`config.mk`:
```
export PLATFORM = asap7
export DESIGN_NAME = tournament_branch_predictor
export DESIGN_NICKNAME = d
export VERILOG_FILES = /design/src/rtl/bp_pkg.sv /design/src/rtl/bp_ctr_table.sv /design/src/rtl/tournament_branch_predictor.sv
export SDC_FILE = /design/constraint.sdc
export NUM_CORES = 2
export LEC_CHECK = 0
export ABC_AREA = 1
export BUFFER_PORTS_ARGS = -buffer_cell BUFx2_ASAP7_75t_R
export CAP_MARGIN = 20
export CORE_MARGIN = 2
export CORE_UTILIZATION = 65
export CORNER = TC
export CTS_CLUSTER_DIAMETER = 8
export DETAILED_ROUTE_END_ITERATION = 8
export GPL_ROUTABILITY_DRIVEN = 0
export PLACE_DENSITY = 0.82
export SYNTH_ARGS = -nofsm -noshare
export SYNTH_HDL_FRONTEND = slang
export SYNTH_SLANG_ARGS = --single-unit
```
`constraint.sdc`:
```
# times in ps, capacitances in fF
create_clock -name clk -period 2000 [get_ports clk]
set_clock_uncertainty 10 [all_clocks]
set_input_delay 600 -clock clk [delete_from_list [all_inputs] [get_ports clk]]
set_output_delay 600 -clock clk [all_outputs]
set_load 10 [all_outputs]
```
`src/rtl/bp_pkg.sv`:
```
// Shared state encoding, saturating-counter helpers and sizing helpers for the
// tournament branch predictor.
package bp_pkg;

    localparam int CTR_MAX_W = 8;

    typedef logic [CTR_MAX_W-1:0] ctr_t;

    typedef enum logic {
        BP_INIT,
        BP_RUN
    } bp_state_t;

    function automatic ctr_t ctr_max(input int bits);
        return ctr_t'((1 << bits) - 1);
    endfunction

    // Reset value of every PHT and chooser entry: weakly-not-taken / weakly-local.
    function automatic ctr_t CTR_WEAK_NT(input int bits);
        return ctr_t'((1 << (bits - 1)) - 1);
    endfunction

    function automatic ctr_t ctr_sat_inc(input ctr_t v, input int bits);
        return (v >= ctr_max(bits)) ? v : v + ctr_t'(1);
    endfunction

    function automatic ctr_t ctr_sat_dec(input ctr_t v);
        return (v == '0) ? v : v - ctr_t'(1);
    endfunction

    function automatic int idx_max2(input int a, input int b);
        return (a > b) ? a : b;
    endfunction

    function automatic int idx_max4(input int a, input int b, input int c, input int d);
        return idx_max2(idx_max2(a, b), idx_max2(c, d));
    endfunction

endpackage

```
`src/rtl/bp_ctr_table.sv`:
```
// Saturating-counter table: one async read port (MSB only), one read-modify-write
// training port, and an init port that writes the weak value during the INIT sweep.
module bp_ctr_table
    import bp_pkg::*;
#(
    parameter int AW       = 8,
    parameter int CTR_BITS = 2
) (
    input  logic          clk,
    input  logic [AW-1:0] rd_addr,
    output logic          rd_msb,
    input  logic          wr_en,
    input  logic [AW-1:0] wr_addr,
    input  logic          wr_up,
    input  logic          init_en,
    input  logic [AW-1:0] init_addr
);

    localparam int DEPTH = 1 << AW;

    logic [CTR_BITS-1:0] mem [DEPTH];
    logic [CTR_BITS-1:0] wr_old;
    logic [CTR_BITS-1:0] wr_new;

    assign rd_msb = mem[rd_addr][CTR_BITS-1];
    assign wr_old = mem[wr_addr];

    always_comb begin
        wr_new = wr_old;
        if (wr_up) wr_new = CTR_BITS'(ctr_sat_inc(ctr_t'(wr_old), CTR_BITS));
        else       wr_new = CTR_BITS'(ctr_sat_dec(ctr_t'(wr_old)));
    end

    // NOTE: the array has no reset branch; the INIT sweep writes every entry instead.
    always_ff @(posedge clk) begin
        if (init_en)    mem[init_addr] <= CTR_BITS'(CTR_WEAK_NT(CTR_BITS));
        else if (wr_en) mem[wr_addr]   <= wr_new;
    end

endmodule

```
`src/rtl/tournament_branch_predictor.sv`:
```
// Tournament predictor (local + gshare + chooser) with speculative GHR and repair.
// Optional resolved/mispredict performance counters under BP_PERF_CNT_EN.
module tournament_branch_predictor
    import bp_pkg::*;
#(
    parameter int PC_WIDTH   = 32,
    parameter int GHR_LEN    = 8,
    parameter int LHT_AW     = 6,
    parameter int LHIST_LEN  = 8,
    parameter int CHOOSER_AW = 8,
    parameter int CTR_BITS   = 2
) (
    input  logic                clk,
    input  logic                rst,
    output logic                F_ready_o,
    input  logic                F_fire_i,
    input  logic [PC_WIDTH-1:0] F_PC_i,
    output logic                F_predict_o,
    output logic                F_local_predict_o,
    output logic                F_global_predict_o,
    output logic [GHR_LEN-1:0]  F_ghr_o,
    input  logic                D_update_i,
    input  logic [PC_WIDTH-1:0] D_PC_i,
    input  logic [GHR_LEN-1:0]  D_ghr_i,
    input  logic                D_taken_i,
    input  logic                D_train_taken_i,
    input  logic                D_train_local_taken_i,
    input  logic                D_train_global_taken_i,
    output logic [31:0]         D_perf_branch_o,
    output logic [31:0]         D_perf_mispred_o
);

    localparam int IDX_W = idx_max4(LHT_AW, LHIST_LEN, GHR_LEN, CHOOSER_AW);

    bp_state_t            state, state_nxt;
    logic [IDX_W-1:0]     idx, idx_nxt;
    logic [GHR_LEN-1:0]   ghr;
    logic [LHIST_LEN-1:0] lht [1 << LHT_AW];

    logic run, init_en, upd, unused_pc;
    logic [LHT_AW-1:0]    f_lht_addr, d_lht_addr;
    logic [LHIST_LEN-1:0] f_hist, d_hist;
    logic [GHR_LEN-1:0]   f_gidx, d_gidx;
    logic l_msb, g_msb, sel_global;

    assign run       = (state == BP_RUN);
    assign init_en   = ~run;
    assign upd       = run & D_update_i;
    assign unused_pc = ^{F_PC_i, D_PC_i};

    always_ff @(posedge clk or posedge rst) begin
        if (rst) begin
            state <= BP_INIT;
            idx   <= '0;
        end else begin
            state <= state_nxt;
            idx   <= idx_nxt;
        end
    end

    // NOTE: defaults first so no branch leaves a signal unassigned and infers a latch.
    always_comb begin
        state_nxt = state;
        idx_nxt   = idx;
        if (state == BP_INIT) begin
            idx_nxt = idx + 1'b1;
            if (&idx) state_nxt = BP_RUN;
        end
    end

    assign f_lht_addr = F_PC_i[2 +: LHT_AW];
    assign d_lht_addr = D_PC_i[2 +: LHT_AW];
    assign f_hist     = lht[f_lht_addr];
    assign d_hist     = lht[d_lht_addr];
    assign f_gidx     = ghr ^ F_PC_i[2 +: GHR_LEN];
    assign d_gidx     = D_ghr_i ^ D_PC_i[2 +: GHR_LEN];

    always_ff @(posedge clk) begin
        if (init_en)  lht[idx[LHT_AW-1:0]] <= '0;
        else if (upd) lht[d_lht_addr]      <= {d_hist[LHIST_LEN-2:0], D_taken_i};
    end

    bp_ctr_table #(.AW(LHIST_LEN), .CTR_BITS(CTR_BITS)) u_lpht (
        .clk(clk), .rd_addr(f_hist), .rd_msb(l_msb),
        .wr_en(upd), .wr_addr(d_hist), .wr_up(D_taken_i),
        .init_en(init_en), .init_addr(idx[LHIST_LEN-1:0])
    );

    bp_ctr_table #(.AW(GHR_LEN), .CTR_BITS(CTR_BITS)) u_gpht (
        .clk(clk), .rd_addr(f_gidx), .rd_msb(g_msb),
        .wr_en(upd), .wr_addr(d_gidx), .wr_up(D_taken_i),
        .init_en(init_en), .init_addr(idx[GHR_LEN-1:0])
    );

    // The chooser only learns when exactly one component was right.
    bp_ctr_table #(.AW(CHOOSER_AW), .CTR_BITS(CTR_BITS)) u_chooser (
        .clk(clk), .rd_addr(F_PC_i[2 +: CHOOSER_AW]), .rd_msb(sel_global),
        .wr_en(upd & (D_train_local_taken_i ^ D_train_global_taken_i)),
        .wr_addr(D_PC_i[2 +: CHOOSER_AW]), .wr_up(D_train_global_taken_i),
        .init_en(init_en), .init_addr(idx[CHOOSER_AW-1:0])
    );

    assign F_ready_o          = run;
    assign F_local_predict_o  = run & l_msb;
    assign F_global_predict_o = run & g_msb;
    assign F_predict_o        = run & (sel_global ? g_msb : l_msb);
    assign F_ghr_o            = ghr;

    // NOTE: non-blocking so every flop samples pre-edge values of its neighbours.
    // A repair flushes the younger fetch, so it takes priority over the shift.
    always_ff @(posedge clk or posedge rst) begin
        if (rst)                          ghr <= '0;
        else if (upd && !D_train_taken_i) ghr <= {D_ghr_i[GHR_LEN-2:0], D_taken_i};
        else if (run && F_fire_i)         ghr <= {ghr[GHR_LEN-2:0], F_predict_o};
    end

`ifdef BP_PERF_CNT_EN
    logic [31:0] perf_branch, perf_mispred;

    always_ff @(posedge clk or posedge rst) begin
        if (rst) begin
            perf_branch  <= '0;
            perf_mispred <= '0;
        end else if (upd) begin
            perf_branch <= perf_branch + 32'd1;
            if (!D_train_taken_i) perf_mispred <= perf_mispred + 32'd1;
        end
    end

    assign D_perf_branch_o  = perf_branch;
    assign D_perf_mispred_o = perf_mispred;
`else
    assign D_perf_branch_o  = '0;
    assign D_perf_mispred_o = '0;
`endif

endmodule

```
==> metrics.md <==
| Metric | Value |
|---|---|
| Worst slew pin tran | `roughly 470 ps` |
| WHS Endpoint | `u_gpht.mem[233][0]$_DFFE_PP_` |
| Clock Latency Late Sink | `126 ps` |
| Worst r2r path cells | `24` |
| Mapped Cells | `around 16000` |
| Synth top area cells | `DFFHQNx1, AOI21x1, AO21x1, NOR2x1, INVx1` |
| # hold bufs at CTS | `0` |
| Largest net degree at the start of global routing | `165` |
| Critical R2R Launch | `lht[57][0]$_DFFE_PP_` |
| Avg Cell Area, Syn | `approximately 0.11 sq um` |
| Critical path type | `in -> out` |
| CP Capture Type | `output port` |
| Fillers | `roughly 15000` |
| Pleak | `1730 nW` |
| VDD IR max | `around 1.4 mV` |
| CP most frequent cell | `OAI21x1` |
| DIE AREA | `roughly 3300 sq um` |
| Reg clk slew, reported paths | `roughly 16 ps` |
| DP Wirelength | `26600 um` |
| Final Hold Fails | `0` |
| Pwr Density | `approximately 1600 nW/um^2` |
| Outcome | `finished, violations left` |
| Worst Path Buf+Inv | `6` |
| Nets@finish | `about 16000` |
| Vias in the first global route | `approximately 120k` |
| Max Root-Sink Buffers | `4` |
| CP Launch Type | `primary input` |
| Ys async rst share | `0.823%` |
| Placeable core region | `between 2000 and 3000 sq um` |
| Clock sinks | `2065` |
| Share of total power in sequential cells | `around two fifths` |
| Crit path cell chain | `BUFx5 > CKINVDCx8 > OA21x2 > OA21x2 > NOR2x1 > OAI21x1 > AOI21x1 > OAI21x1 > NAND2x1 > BUFx6f > BUFx6f > AND2x2 > OAI21x1 > AOI21x1 > OAI21x1 > NOR2x1 > OAI21x1 > AOI21x1 > OAI21x1 > NAND2x1 > OAI21x1 > INVx1 > BUFx2` |
| Via density | `approximately 8.4` |
| # diodes | `0` |
| Critical path arrival | `approximately 1400 ps` |
| Gr usage total | `~16%` |
| Post-CTS Setup Repair Bufs | `0` |
| Drt wl/cell | `2.79 um` |
| Num CTS Buffers | `147` |
| Max incr delay on CP | `between 80 and 90 ps` |
| IO buf count | `43` |
| Post-synthesis cell area | `between 1500 and 2000 sq um` |
| Fmax | `roughly 500 MHz` |
| Slew Viols, Final | `roughly 370` |
| Failing checks | `max-slew violations` |
| FF-to-FF setup slack | `979 ps` |
| Fin crit period | `between 1500 and 2000 ps` |
| Final setup fails | `0` |
| Initial DRC count | `between 2000 and 3000` |
| Fraction of layout cells with a size suffix above 1 | `between 10% and 20%` |
| Worst slew margin | `-46.2%` |
| Crit path from | `F_PC_i[3]` |
| DRT antenna net count | `0` |
| Routed wl M4 | `7140 um` |
| Largest area contributor in the netlist | `DFFHQNx1` |
| Setup TNS | `0 ps` |
| # rows | `slightly below 200` |
| Pint | `~2.2 mW` |
| Seq/Total Area, Yosys | `between 30% and 40%` |
| RSZ-0062 raised after global routing | `no` |
| Net Sw Power | `0.778 mW` |
| Slowest cell on crit path | `CKINVDCx8` |
| M3 wire length | `between 20000 and 25000 um` |
| Fin crit share | `between 90% and 100%` |
| Post-CTS Resized | `0` |
| CTS root buf | `BUFx16f` |
| FF+latch count, synth | `approximately 2100` |
| Top-count cell post-synth | `AO21x1` |
| Hold depth | `3` |
| Crit path max-delay family | `compound AO/OA/AOI/OAI gates` |
| Top cell type's share of synthesized area | `32.1%` |
| Clock power frac | `45.9%` |
| CTS tree | `done` |
| Max-cap violations | `0` |
| Hold_sp | `u_gpht.mem[233][0]$_DFFE_PP_` |
| H-tree levels | `4` |
| First-pass GRT wire length | `between 60000 and 70000 um` |
| Primary FF master, synth | `DFFHQNx1` |
| Unique cell type count in the Yosys netlist | `between 40 and 50` |
| Boundary Pins | `around 160` |
| Combinational share of power | `a little over an eighth` |
| M2 WL | `roughly 15000 um` |
| Area Overhead vs Synth | `1.74%` |
| Width of the die | `roughly 58 um` |
| CP max FO | `a little under 80` |
| Via Count | `about 140k` |
| Reg-to-Reg End | `u_lpht.mem[11][1]$_DFFE_PP_` |
| Switching Fraction | `between 20% and 30%` |
| Commonest cells in the netlist | `AO21x1, NOR2x1, AOI21x1` |
| Ys Warns | `1` |
| Hold WC Path Type | `reg -> reg` |
| Die height | `between 50 and 60 um` |
| Residual DRC | `0` |
| Drt pass-1 iters | `6` |
| Critical Path RT | `roughly 1400 ps` |
| Layout Utilization | `66.6%` |
| Overflow after GRT | `0` |
| Final WL | `45300 um` |
| Starting density of the core | `between 60% and 70%` |
[through the flow]
step	cells	hold WS, ps	worst slack (ps)	total power [mW]	area (sq um)
after floorplan	16400	53.4	263	1.62	1870
after global placement	16000	54.5	44.7	1.66	1810
after detailed placement	16000	54.8	33.9	1.66	1810
after CTS	16200	55.3	33.1	3.01	1890
after global routing	16200	56.9	3.68	3.06	1900
final	16200	55.3	8.75	3.02	1900
[metal layers]
metal | vias up | track usage, % | part of all wire [%]
M3 | 10900 | 33.7 | 50
M6 | 3 | 0 | 0.024
M7 | - | 0.00333 | 0.0066
M1 | 51400 | - | -
M4 | 827 | 3.88 | 16
M2 | 73900 | 36.7 | 32
M5 | 10 | 2.63 | 2.5
[worst reg2reg max path, stage delays in order (launching register included)]
cell	delay [ps]
DFFHQNx1	61
INVx1	15
NAND2x1	15
NAND3x1	21
INVx1	19
NOR2x1	15
OAI21x1	19
AOI21x1	14
OAI21x1	38
BUFx3	100
BUFx3	141
AO21x1	68
AND3x1	31
OAI21x1	14
NOR2x1	25
INVx1	16
NAND2x1	14
AOI21x1	17
OAI21x1	24
AOI21x1	19
NOR2x1	20
AOI21x1	16
NAND2x2	108
BUFx24	76
AOI21x1	85
[cells in the final DEF, fill, tap and decap left out, types with 47 or more instances in the layout]
cell / count
AO21x1: 2763
NOR2x1: 2642
AOI21x1: 2100
DFFHQNx1: 2048
INVx1: 2035
AND2x2: 730
OAI21x1: 690
OA21x2: 555
AND3x1: 530
NAND2x1: 509
BUFx24: 150
BUFx3: 113
OR3x1: 90
AOI211x1: 73
TIELOx1: 64
BUFx6f: 55
AO32x1: 50
AO221x1: 47
[final cells by class]
cell class	count	area, sq um	share of cell area (%)
multi-input combinational	11000	1070	56.3
sequential	2065	604	31.9
inverter	2054	90.9	4.80
clock buffer	193	74.6	3.93
timing repair buffer	224	24.6	1.30
tap	593	17.3	0.912
clock inverter	68	13.3	0.703
tie	81	3.54	0.187
[worst max path at each step]
stage / end / cells after the start / slack, ps
2_1_floorplan: F_predict_o / 22 / 263
3_3_place_gp: F_predict_o / 22 / 45
3_5_place_dp: F_predict_o / 22 / 34
4_1_cts: F_predict_o / 22 / 33
5_1_grt: F_predict_o / 23 / 4
6_report: F_predict_o / 23 / 9
[registers in the layout, indices dropped and copies added, names as in the netlist]
| register | cells |
|---|---|
| F_ready_o | 1 |
| lht | 512 |
| u_chooser.mem | 512 |
| F_ghr_o | 8 |
| u_lpht.mem | 512 |
| u_gpht.mem | 512 |
| idx | 8 |
[power by group through the flow]
| stage | Clock, mW | Combinational (mW) | Sequential (mW) |
|---|---|---|---|
| 2_1_floorplan | 0 | 0.351 | 1.27 |
| 3_3_place_gp | 0 | 0.395 | 1.27 |
| 3_5_place_dp | 0 | 0.397 | 1.27 |
| 4_1_cts | 1.38 | 0.397 | 1.23 |
| 5_1_grt | 1.42 | 0.416 | 1.23 |
| 6_report | 1.38 | 0.406 | 1.23 |
[cells by family (layout without fill, tap and decap cells)]
kind of cell / after synthesis / in the layout / share of synthesized area, %
AO/OA/AOI/OAI: 6338 / 6338 / 35.3
XOR/XNOR: 23 / 23 / 0.198
adder cells (fa/ha/maj): 1 / 1 / 0.00704
buffers and inverters: 3306 / 2539 / 10.3
flip-flops: 2065 / 2065 / 32.4
other: 2 / 81 / 0.00470
AND/OR/NAND/NOR: 4592 / 4592 / 21.8
No activity file was read; power rests on OpenSTA's default activity.
